==> src/rtl/wallace_mult4.sv <==
`default_nettype none
//------------------------------------------------------------------------------
// Module   : wallace_mult4 (with helper cells wallace_mult4_ha, wallace_mult4_fa)
// Purpose  : 4x4 unsigned multiplier built as a hand-structured Wallace tree.
//            The design forms an AND-array of partial products. Two layers of
//            3:2 / 2:2 counters reduce every column to two bits. A ripple-carry
//            adder then produces the 8-bit product.
//            The product is available combinationally on prod. A registered
//            copy (prod_q) with a valid flag (out_valid) is also provided.
// Ports    : clk       in   1  system clock, rising edge
//            rst       in   1  synchronous active-high reset
//            a         in   4  unsigned multiplicand
//            b         in   4  unsigned multiplier
//            in_valid  in   1  qualifies a/b for the registered path
//            prod      out  8  combinational product a*b
//            prod_q    out  8  registered product, one cycle after capture
//            out_valid out  1  registered in_valid, qualifies prod_q
// Revision : 1.0 - initial release
//------------------------------------------------------------------------------

//------------------------------------------------------------------------------
// Half adder (2:2 counter)
//------------------------------------------------------------------------------
module wallace_mult4_ha (
  input  logic i_x,
  input  logic i_y,
  output logic o_s,
  output logic o_c
);
  assign o_s = i_x ^ i_y;
  assign o_c = i_x & i_y;
endmodule

//------------------------------------------------------------------------------
// Full adder (3:2 counter)
//------------------------------------------------------------------------------
module wallace_mult4_fa (
  input  logic i_x,
  input  logic i_y,
  input  logic i_z,
  output logic o_s,
  output logic o_c
);
  assign o_s = i_x ^ i_y ^ i_z;
  assign o_c = (i_x & i_y) | (i_x & i_z) | (i_y & i_z);
endmodule

//------------------------------------------------------------------------------
// Top: Wallace-tree multiplier
//------------------------------------------------------------------------------
module wallace_mult4 (
  input  logic       clk,
  input  logic       rst,
  input  logic [3:0] a,
  input  logic [3:0] b,
  input  logic       in_valid,
  output logic [7:0] prod,
  output logic [7:0] prod_q,
  output logic       out_valid
);

  // w_pp[i][j] = a[j] & b[i], weight 2^(i+j)
  logic [3:0][3:0] w_pp;

  for (genvar gi = 0; gi < 4; gi++) begin : g_pp_row
    for (genvar gj = 0; gj < 4; gj++) begin : g_pp_col
      assign w_pp[gi][gj] = a[gj] & b[gi];
    end
  end

  // Stage 1. Naming: w_st1_sK is a sum kept in column K. w_st1_cK is the
  // carry out of column K, which moves into column K+1.
  // Heights in : 1 2 3 4 3 2 1  (columns 0..6)
  // Heights out: 1 1 2 3 2 2 2  (column 3 keeps pp[3][0] as its third bit)
  logic w_st1_s1, w_st1_c1;
  logic w_st1_s2, w_st1_c2;
  logic w_st1_s3, w_st1_c3;
  logic w_st1_s4, w_st1_c4;
  logic w_st1_s5, w_st1_c5;

  wallace_mult4_ha u_st1_col1 (
    .i_x(w_pp[0][1]), .i_y(w_pp[1][0]),
    .o_s(w_st1_s1),   .o_c(w_st1_c1)
  );
  wallace_mult4_fa u_st1_col2 (
    .i_x(w_pp[0][2]), .i_y(w_pp[1][1]), .i_z(w_pp[2][0]),
    .o_s(w_st1_s2),   .o_c(w_st1_c2)
  );
  wallace_mult4_fa u_st1_col3 (
    .i_x(w_pp[0][3]), .i_y(w_pp[1][2]), .i_z(w_pp[2][1]),
    .o_s(w_st1_s3),   .o_c(w_st1_c3)
  );
  wallace_mult4_fa u_st1_col4 (
    .i_x(w_pp[1][3]), .i_y(w_pp[2][2]), .i_z(w_pp[3][1]),
    .o_s(w_st1_s4),   .o_c(w_st1_c4)
  );
  wallace_mult4_ha u_st1_col5 (
    .i_x(w_pp[2][3]), .i_y(w_pp[3][2]),
    .o_s(w_st1_s5),   .o_c(w_st1_c5)
  );

  // Stage 2 brings column 3 down from 3 bits to 1. Columns 4..6 are each
  // half-added so that the incoming carries do not push any column back
  // above two bits.
  // Heights out: 1 1 2 1 2 2 2 1  (columns 0..7)
  logic w_st2_s3, w_st2_c3;
  logic w_st2_s4, w_st2_c4;
  logic w_st2_s5, w_st2_c5;
  logic w_st2_s6, w_st2_c6;

  wallace_mult4_fa u_st2_col3 (
    .i_x(w_st1_s3), .i_y(w_pp[3][0]), .i_z(w_st1_c2),
    .o_s(w_st2_s3), .o_c(w_st2_c3)
  );
  wallace_mult4_ha u_st2_col4 (
    .i_x(w_st1_s4), .i_y(w_st1_c3),
    .o_s(w_st2_s4), .o_c(w_st2_c4)
  );
  wallace_mult4_ha u_st2_col5 (
    .i_x(w_st1_s5), .i_y(w_st1_c4),
    .o_s(w_st2_s5), .o_c(w_st2_c5)
  );
  wallace_mult4_ha u_st2_col6 (
    .i_x(w_pp[3][3]), .i_y(w_st1_c5),
    .o_s(w_st2_s6),   .o_c(w_st2_c6)
  );

  // Two rows for the carry-propagate adder. Empty positions are tied to 0.
  logic [7:0] w_row0;
  logic [7:0] w_row1;

  assign w_row0 = {w_st2_c6, w_st2_s6, w_st2_s5, w_st2_s4,
                   w_st2_s3, w_st1_s2, w_st1_s1, w_pp[0][0]};
  assign w_row1 = {1'b0, w_st2_c5, w_st2_c4, w_st2_c3,
                   1'b0, w_st1_c1, 1'b0, 1'b0};

  // Ripple-carry adder for bits 0..6. Bit 7 needs only its sum, because the
  // product never exceeds 225 and so the carry out of bit 7 is always zero.
  logic [7:0] w_cy;
  logic [6:0] w_sum;

  assign w_cy[0] = 1'b0;

  for (genvar gk = 0; gk < 7; gk++) begin : g_cpa
    wallace_mult4_fa u_cpa_fa (
      .i_x(w_row0[gk]), .i_y(w_row1[gk]), .i_z(w_cy[gk]),
      .o_s(w_sum[gk]),  .o_c(w_cy[gk+1])
    );
  end

  assign prod = {w_row0[7] ^ w_row1[7] ^ w_cy[7], w_sum};

  // Registered copy for same-domain pipelined consumers
  logic [7:0] r_prod_q;
  logic       r_out_valid;

  always_ff @(posedge clk) begin
    if (rst) begin
      r_prod_q    <= 8'h00;
      r_out_valid <= 1'b0;
    end else begin
      r_out_valid <= in_valid;
      if (in_valid) begin
        r_prod_q <= prod;
      end
    end
  end

  assign prod_q    = r_prod_q;
  assign out_valid = r_out_valid;

endmodule
`default_nettype wire

==> config.mk <==
export PLATFORM = asap7
export DESIGN_NAME = wallace_mult4
export DESIGN_NICKNAME = d
export VERILOG_FILES = /design/src/rtl/wallace_mult4.sv
export SDC_FILE = /design/constraint.sdc
export NUM_CORES = 1
export LEC_CHECK = 0
export BUFFER_PORTS_ARGS = -buffer_cell BUFx2_ASAP7_75t_R
export CAP_MARGIN = 20
export CORE_MARGIN = 2.5
export CORE_UTILIZATION = 50
export CORNER = TC
export DETAILED_ROUTE_END_ITERATION = 8
export GPL_TIMING_DRIVEN = 0
export PLACE_DENSITY = 0.78
export SLEW_MARGIN = 25
export SYNTH_ARGS = -nofsm -noshare
export SYNTH_HDL_FRONTEND = slang
export SYNTH_HIERARCHICAL = 1
export SYNTH_MINIMUM_KEEP_SIZE = 0
export SYNTH_SLANG_ARGS = --single-unit
export TNS_END_PERCENT = 20
==> constraint.sdc <==
# times in ps, capacitances in fF
create_clock -name clk -period 479 [get_ports clk]
set_input_delay 47.9 -clock clk [delete_from_list [all_inputs] [get_ports clk]]
set_output_delay 47.9 -clock clk [all_outputs]
set_load 0.5 [all_outputs]
==> flow_summary.ini, run 1 <==
[timing]
fin_crit_ps = 504
tns_ps = -46.9
period_share_pct = 105
finalSetupViolCount = 2
rsz0062_at_grt = yes
fmax_mhz = 1980
fin_ws_ps = -25.5
relSlewSlack_pct = 78.7
drv_slew = 0
tightest_slew_ps = 68.1
skew_ps = 0
hold_violations = 0
hold_slack_ps = 35.5

[global_routing]
grt_pass1_wl_um = 361
grt_pass1_vias = 796
grt_usage_pct = 2.89
overflow = 0
grt_max_degree = 11

[place]
dp_hpwl_um = 200
placed_area_sq_um = 14.9
place_inst = 163
gp_congestion = 0.506
place_ws_ps = -37.2
numPortBuffers = 27

[clock_tree]
cts_tree = done
clkSinkCount = 9
cts_made_buffers = 3
root_buffer = BUFx2
htree_levels = 1
clk_path_buf_depth = 2
clk_pin_slew_worst_paths_ps = 18
insertion_delay_ps = 38

[detailed_routing]
wire_per_inst_um = 1.30
drc_errors = 0
first_pass_iters = 2
via_count = 760
detail-route-antenna-nets = 0
routed_wl_um = 219
vias_per_cell = 4.50
drt_iter0_drc = 9

[cells_and_area]
final_layout_size_suffix_gt1_share_pct = 65.2
final_util_pct = 75.1
layout.nets = 158
stdcell_area_sq_um = 16.6
layout.cells.non_filler = 169
num_antenna_cells = 0
syn_to_final_growth_pct = 40.5

[power_and_ir_drop]
p_sw_share_pct = 35.9
power_density_mw_per_mm2 = 5800
pwr-share-seq_pct = 28.4
power.internal_mw = 0.0616
p_leak_nw = 14.6
peakVddDrop_mv = 2.59
switchingPower_mw = 0.0346
pwr-share-comb_pct = 54.7
design_power_total_mw = 0.0962
clkPwrFrac_pct = 16.9

[run]
drv_cap = 0

[floorplanning]
pin_count = 28
core_sq_um = 22.1
die_h_um = 9.86
fp.dieArea_sq_um = 97.1
num_rows = 17
fp.dieW_um = 9.86
initial_core_util_pct = 53.5

[worst_setup_path]
cp-end-kind = output port
rrSetupSlack_ps = 368
startpoint = a[2]
rr_endpoint = prod_q[3]
rr_worst_depth = 2
r2r-start = prod_q[3]
critPathRequiredTime_ps = 431
path_class = primary input to output port
cp-start-kind = primary input
worstPathMaxFanout = 2
critPathArrivalTime_ps = 457

[synthesis]
synth_commonest_cells = AND2x2 (22), INVx3 (22), FAx1 (11)
synthFlopType = DFFHQNx1
yosysWarnings = 48
yosysTopAreaCellShare_pct = 22.2
synth_seq_area_share_pct = 22.2
ys_async_sr_fraction_pct = 0
netlist_instances = 99
syn_area_sq_um = 11.8
synth_cell_types = 12
avgSynthCellArea_sq_um = 0.119
ys_ff_latch = 9
synthTopCellsByArea = DFFHQNx1 (22%), FAx1 (19%), AND2x2 (16%)
yosysTopAreaCell = DFFHQNx1

[run_status]
violations = setup timing
status = complete, but fails checks

[hold_path]
whs_endpoint = out_valid
hold_depth = 2
hold_start = in_valid
min_path_type = primary input to register
==> metal layers <==
layer | global-route usage [%] | share of wire, % | vias up | wire (um)
M1 | - | - | 314 | -
M7 | 0 | 0 | - | 0
M4 | 1.52 | 10 | 15 | 22
M6 | 0 | 0 | 0 | 0
M5 | 2.04 | 8.2 | 0 | 18
M3 | 5.96 | 49 | 37 | 107
M2 | 4.61 | 32 | 394 | 71
==> power by group through the flow <==
stage / logic (mW) / clock network, mW / registers (mW)
3_5_place_dp: 0.0501 / 0 / 0.0282
4_1_cts: 0.0540 / 0.0163 / 0.0274
3_3_place_gp: 0.0494 / 0 / 0.0281
5_1_grt: 0.0559 / 0.0171 / 0.0274
2_1_floorplan: 0.0353 / 0 / 0.0280
6_report: 0.0526 / 0.0162 / 0.0273
==> worst max path at each step <==
stage | endpoint | slack (ps) | cells past startpoint
finish | prod[6] | -25 | 15
detailed placement | prod[6] | -37 | 15
global placement | prod[6] | -32 | 15
floorplan | prod[7] | 19 | 14
global route | prod[6] | -48 | 15
CTS | prod[6] | -36 | 15
==> cell usage in the layout, fill, tap and decap left out <==
| master | instances |
|---|---|
| BUFx2 | 23 |
| INVx3 | 22 |
| AND2x2 | 19 |
| FAx1 | 11 |
| INVx1 | 10 |
| DFFHQNx1 | 9 |
| NAND2x1 | 8 |
| OA211x2 | 8 |
| BUFx12f | 5 |
| XOR2x1 | 5 |
| TIELOx1 | 4 |
| BUFx3 | 4 |
| AND2x4 | 3 |
| BUFx6f | 2 |
| XOR2x2 | 1 |
| INVx5 | 1 |
==> area by class of cell <==
type                    instances  area, sq um
plain buffers                   1        0.146
clock buffers                   4        0.292
fillers                       139         5.48
inverters                      33         2.14
multi-input cells              55         7.01
flip-flops and latches          9         2.62
well taps                      34        0.991
tie cells                       4        0.175
repair buffers                 29         3.19
==> what timing repair did <==
item	in CTS	in global routing
hold buffers	0	0
resized for setup	28	0
setup buffers	2	0
setup endpoints to repair	2	3
pin swaps	10	6
==> sequential cells by signal, indices dropped and copies added, names as in the netlist <==
register	cells
prod_q	8
out_valid	1
==> cells by family after synthesis <==
kind of cell             synth area share [%]
adder cells (fa/ha/maj)                  19.0
AO/OA/AOI/OAI                            7.91
AND/OR/NAND/NOR                          22.2
buffers and inverters                    19.4
flip-flops                               22.2
XOR/XNOR                                 8.78
other                                   0.371
==> critical path: stages <==
cell     delay, ps
BUFx12f         13
AND2x4          19
FAx1            61
INVx3           17
FAx1            58
INVx3           14
FAx1            32
INVx3           12
FAx1            30
INVx3           12
FAx1            30
INVx3           13
FAx1            62
INVx3           15
BUFx3           18
(Power assumes the default switching activity.)
==> run 2, diff against run 1 <==
--- a/config.mk
+++ b/config.mk
@@ -8,11 +8,12 @@
 export BUFFER_PORTS_ARGS = -buffer_cell BUFx2_ASAP7_75t_R
 export CAP_MARGIN = 20
 export CORE_MARGIN = 2.5
-export CORE_UTILIZATION = 50
+export CORE_UTILIZATION = 46
 export CORNER = TC
 export DETAILED_ROUTE_END_ITERATION = 8
 export GPL_TIMING_DRIVEN = 0
-export PLACE_DENSITY = 0.78
+export PLACE_DENSITY = 0.76
+export REMOVE_ABC_BUFFERS = 1
 export SLEW_MARGIN = 25
 export SYNTH_ARGS = -nofsm -noshare
 export SYNTH_HDL_FRONTEND = slang
==> constraint.sdc (replaced) <==
# times in ps, capacitances in fF
create_clock -name clk -period 454 [get_ports clk]
set_input_delay 45.4 -clock clk [delete_from_list [all_inputs] [get_ports clk]]
set_output_delay 45.4 -clock clk [all_outputs]
set_load 0.5 [all_outputs]
==> run 2 against run 1 <==
  * The run still ends with setup timing unresolved
  * Sequential power up 5%
  * Clock skew unchanged
  * Worst hold slack worse by 1.5 ps
  * Total power up 4.8%
  * Utilization down 7.5 points
  * First-iteration DRC count rose to 3.2 times the previous value
  * Flip-flop and latch count unchanged
  * Via count down 1.8%
  * Routed wire length down 8.2%
  * Largest cell class unchanged
  * Largest power group unchanged
  * Highest routed layer unchanged
==> flow_summary.ini, run 2 (synthesis gave the netlist of run 1 again) <==
[run_status]
status = complete, but fails checks
violations = setup timing

[floorplanning]
core_sq_um = 24.4
num_rows = 18
fp.dieW_um = 10.1
die_h_um = 10.1
pin_count = 28
fp.dieArea_sq_um = 101
initial_core_util_pct = 48.3

[cells_and_area]
largest_register_ffs = 8
syn_to_final_growth_pct = 39.9
fill_cells = 154
final_cell_mix = BUFx2 (22), INVx3 (22), AND2x2 (19)
num_antenna_cells = 0
layout.nets = 157
final_util_pct = 67.6
final_layout_size_suffix_gt1_share_pct = 64.9

[timing]
skew_ps = 0
fin_ws_ps = -41.5
relSlewSlack_pct = 80.0
fmax_mhz = 2020
period_share_pct = 109
rsz0062_at_grt = yes
tightest_slew_ps = 63.8
finalSetupViolCount = 2
drv_slew = 0
hold_violations = 0
fin_crit_ps = 495

[detailed_routing]
drt_iter0_drc = 29
detail-route-antenna-nets = 0
routed_wl_um = 201
vias_per_cell = 4.39
m3_length_um = 84
wl_m2_um = 76
via_count = 746
drc_errors = 0
first_pass_iters = 2
wl_m4_um = 30
wire_per_inst_um = 1.18

[global_routing]
grt_pass1_wl_um = 338
grt_pass1_vias = 760
use_m2_pct = 4.92
top_usage_layer = M2
grt_max_degree = 17
grt_util_m4_pct = 2.29
overflow = 0
grt_usage_pct = 2.61
grt.m3_usage_pct = 4.55

[worst_setup_path]
worstPathMaxFanout = 2
cp-end-kind = output port
cp-start-kind = primary input
critPathArrivalTime_ps = 450
path_class = primary input to output port
rrSetupSlack_ps = 345
critPathRequiredTime_ps = 409

[place]
place_ws_ps = -55.0
dp_hpwl_um = 189
numPortBuffers = 27
gp_congestion = 0.482

[power_and_ir_drop]
peakVddDrop_mv = 2.61
p_leak_nw = 14.4
power_density_mw_per_mm2 = 6110

[clock_tree]
clkSinkCount = 9
clk_pin_slew_worst_paths_ps = 17
clk_path_buf_depth = 2
cts_tree = done
insertion_delay_ps = 38
root_buffer = BUFx2
cts_made_buffers = 3
htree_levels = 1

[hold_path]
min_path_type = primary input to register

[run]
drv_cap = 0
## run 2: area by class of cell
type	instances	area, sq um	area share [%]
Inverter	33	2.14	13.0
Tap cell	36	1.05	6.36
Clock buffer	4	0.292	1.77
Timing Repair Buffer	29	3.21	19.4
Tie cell	4	0.175	1.06
Multi-Input combinational cell	55	7.01	42.5
Sequential cell	9	2.62	15.9
## run 2: worst paths after layout
kind / startpoint / cells past startpoint / to
max: a[2] / 15 / prod[6]
min: in_valid / 2 / out_valid
max reg2reg: prod_q[3] / 2 / prod_q[3]
min reg2reg: prod_q[7] / 2 / prod_q[7]
## run 2: worst max-delay path: stages
cell,delay (ps)
BUFx12f,13
AND2x4,19
FAx1,60
INVx3,16
FAx1,58
INVx3,14
FAx1,32
INVx3,12
FAx1,30
INVx3,12
FAx1,30
INVx3,13
FAx1,62
INVx3,15
BUFx3,18
## run 2: report_power, final
| part | switching, mW | internal, mW | total (mW) |
|---|---|---|---|
| Combinational | 0.0262 | 0.0291 | 0.0553 |
| Clock | 0.00782 | 0.00890 | 0.0167 |
| Sequential | 0.00168 | 0.0272 | 0.0288 |
| Total | 0.0357 | 0.0651 | 0.101 |
## run 2: what timing repair did
item / 4_1_cts / 5_1_grt
endpoints found under the setup margin: 3 / 5
gates resized for setup: 29 / 0
hold buffers: 0 / 0
setup buffers: 2 / 0
pin swaps: 10 / 6
## run 2: metrics by stage
step / power [mW] / setup TNS [ps] / area, sq um / hold slack, ps / std cells
6_report: 0.101 / -79.5 / 16.5 / 34.1 / 170
5_1_grt: 0.105 / -133 / 16.5 / 32.7 / 170
4_1_cts: 0.102 / -112 / 16.5 / 33.7 / 170
3_5_place_dp: 0.0818 / -192 / 14.8 / 77.0 / 164
3_3_place_gp: 0.0813 / -181 / 14.8 / 76.6 / 164
2_1_floorplan: 0.0664 / -1.55 / 11.8 / 52.4 / 101
## run 2: routing by layer
metal | up-vias | share of wire (%)
M1 | 315 | -
M2 | 385 | 38
M3 | 34 | 42
M4 | 12 | 15
M5 | 0 | 4.5
M6 | 0 | 0
M7 | - | 0
==> run 3, diff against run 2 <==
--- a/config.mk
+++ b/config.mk
@@ -7,12 +7,15 @@
 export LEC_CHECK = 0
 export BUFFER_PORTS_ARGS = -buffer_cell BUFx2_ASAP7_75t_R
 export CAP_MARGIN = 20
+export CELL_PAD_IN_SITES_DETAIL_PLACEMENT = 0
+export CELL_PAD_IN_SITES_GLOBAL_PLACEMENT = 1
 export CORE_MARGIN = 2.5
-export CORE_UTILIZATION = 46
+export CORE_UTILIZATION = 35
 export CORNER = TC
 export DETAILED_ROUTE_END_ITERATION = 8
 export GPL_TIMING_DRIVEN = 0
-export PLACE_DENSITY = 0.76
+export HOLD_SLACK_MARGIN = 6.0
+export PLACE_DENSITY_LB_ADDON = 0.1
 export REMOVE_ABC_BUFFERS = 1
 export SLEW_MARGIN = 25
 export SYNTH_ARGS = -nofsm -noshare
==> run 3 against run 2 <==
  * The run still ends with setup timing unresolved
  * Global-route usage shrank 0.27 points
  * Combinational power is essentially flat
  * Worst hold slack lost 2.3 ps
  * Total power grew 7.4%
  * Critical endpoint unchanged
==> flow_summary.ini, run 3 (synthesis gave the netlist of run 1 again) <==
[worst_setup_path]
crit_path_max_incr_delay_ps = 65
cp-start-kind = primary input
cp_slowest_cell = FAx1
r2r-start = prod_q[3]
worstPathMaxFanout = 3
path_class = primary input to output port
rrSetupSlack_ps = 343
rr_worst_depth = 2
rr_endpoint = prod_q[3]
critPathRequiredTime_ps = 409
critPathArrivalTime_ps = 454
cp-end-kind = output port
path_buf_inv = 8
crit_chain = BUFx12f -> AND2x4 -> FAx1 -> INVx3 -> FAx1 -> INVx3 -> FAx1 -> INVx3 -> FAx1 -> INVx3 -> FAx1 -> INVx3 -> FAx1 -> INVx3 -> BUFx3
path_delay_family = adder cells

[cells_and_area]
num_antenna_cells = 0
final_cell_mix = INVx3 (22), BUFx2 (21), AND2x2 (19)
syn_to_final_growth_pct = 41.0
final_layout_size_suffix_gt1_share_pct = 64.9
layout.cells.non_filler = 174
final_util_pct = 53.8
mostFrequentLayoutCell = INVx3
fill_cells = 188
largest_register_ffs = 8
layout.nets = 157

[global_routing]
grt_max_degree = 17
use_m2_pct = 4.17
overflow = 0
grt_usage_pct = 2.34
grt_pass1_wl_um = 347
top_usage_layer = M3
grt_pass1_vias = 796
grt_util_m4_pct = 1.52
grt.m3_usage_pct = 4.27

[run_status]
status = complete, but fails checks
violations = setup timing

[detailed_routing]
routed_wl_um = 205
via_count = 727
wire_per_inst_um = 1.18
wl_m2_um = 73
detail-route-antenna-nets = 0
drt_iter0_drc = 8
wl_m4_um = 29
vias_per_cell = 4.18
first_pass_iters = 2
m3_length_um = 85
drc_errors = 0

[hold_path]
hold_start = in_valid
hold_depth = 2
min_path_type = primary input to register
whs_endpoint = out_valid

[place]
numPortBuffers = 27
place_ws_ps = -60.9
dp_hpwl_um = 194
gp_congestion = 0.491
place_inst = 168

[floorplanning]
die_h_um = 10.8
fp.dieArea_sq_um = 117
pin_count = 28
initial_core_util_pct = 38.2
core_sq_um = 30.9
num_rows = 20
fp.dieW_um = 10.8

[timing]
tightest_slew_ps = 68.7
relSlewSlack_pct = 78.5
finalSetupViolCount = 2
skew_ps = 0
rsz0062_at_grt = yes
hold_violations = 0
fin_ws_ps = -45.9
hold_slack_ps = 31.8
drv_slew = 0
period_share_pct = 110
fmax_mhz = 2000
tns_ps = -86.9
fin_crit_ps = 500

[clock_tree]
cts_tree = done
cts_made_buffers = 3
htree_levels = 1
root_buffer = BUFx2
clk_pin_slew_worst_paths_ps = 20
insertion_delay_ps = 39
clkSinkCount = 9
clk_path_buf_depth = 2

[power_and_ir_drop]
power_density_mw_per_mm2 = 6510
p_leak_nw = 14.4
peakVddDrop_mv = 3.69

[run]
drv_cap = 0
run 3: metal layers:
metal,share of wire (%),vias to the layer above
M5,7.8,0
M2,36,370
M6,0,0
M7,0,-
M1,-,314
M3,41,30
M4,14,13
run 3: area by class of cell:
cell class	instances	area [sq um]	share of cell area [%]
timing repair buffer	29	3.09	18.6
tap	40	1.17	7.01
sequential	9	2.62	15.8
clock buffer	4	0.423	2.54
tie	4	0.175	1.05
multi-input combinational	55	7.01	42.2
inverter	33	2.14	12.9
run 3: worst max-delay path by stage:
| stage | from | endpoint | cells past startpoint |
|---|---|---|---|
| global route | b[1] | prod[6] | 15 |
| finish | b[1] | prod[6] | 15 |
| CTS | a[2] | prod[6] | 15 |
| floorplan | b[0] | prod[7] | 14 |
| detailed placement | b[1] | prod[6] | 15 |
| global placement | b[1] | prod[6] | 15 |
run 3: repair_timing:
item | CTS | global route
hold buffers | 0 | 0
endpoints found under the setup margin | 3 | 5
pin swaps | 10 | 8
gates resized for setup | 27 | 1
setup buffers | 0 | 2
run 3: through the flow:
| step | cell area [sq um] | total power [mW] |
|---|---|---|
| after floorplan | 11.8 | 0.0664 |
| after global placement | 14.9 | 0.0817 |
| after detailed placement | 14.9 | 0.0820 |
| after CTS | 16.3 | 0.110 |
| after global routing | 16.6 | 0.113 |
| final | 16.6 | 0.108 |
run 3: power breakdown:
group / total [mW] / switching (mW) / internal [mW]
combinational: 0.0550 / 0.0261 / 0.0288
sequential: 0.0288 / 0.00171 / 0.0271
clock: 0.0245 / 0.00853 / 0.0159
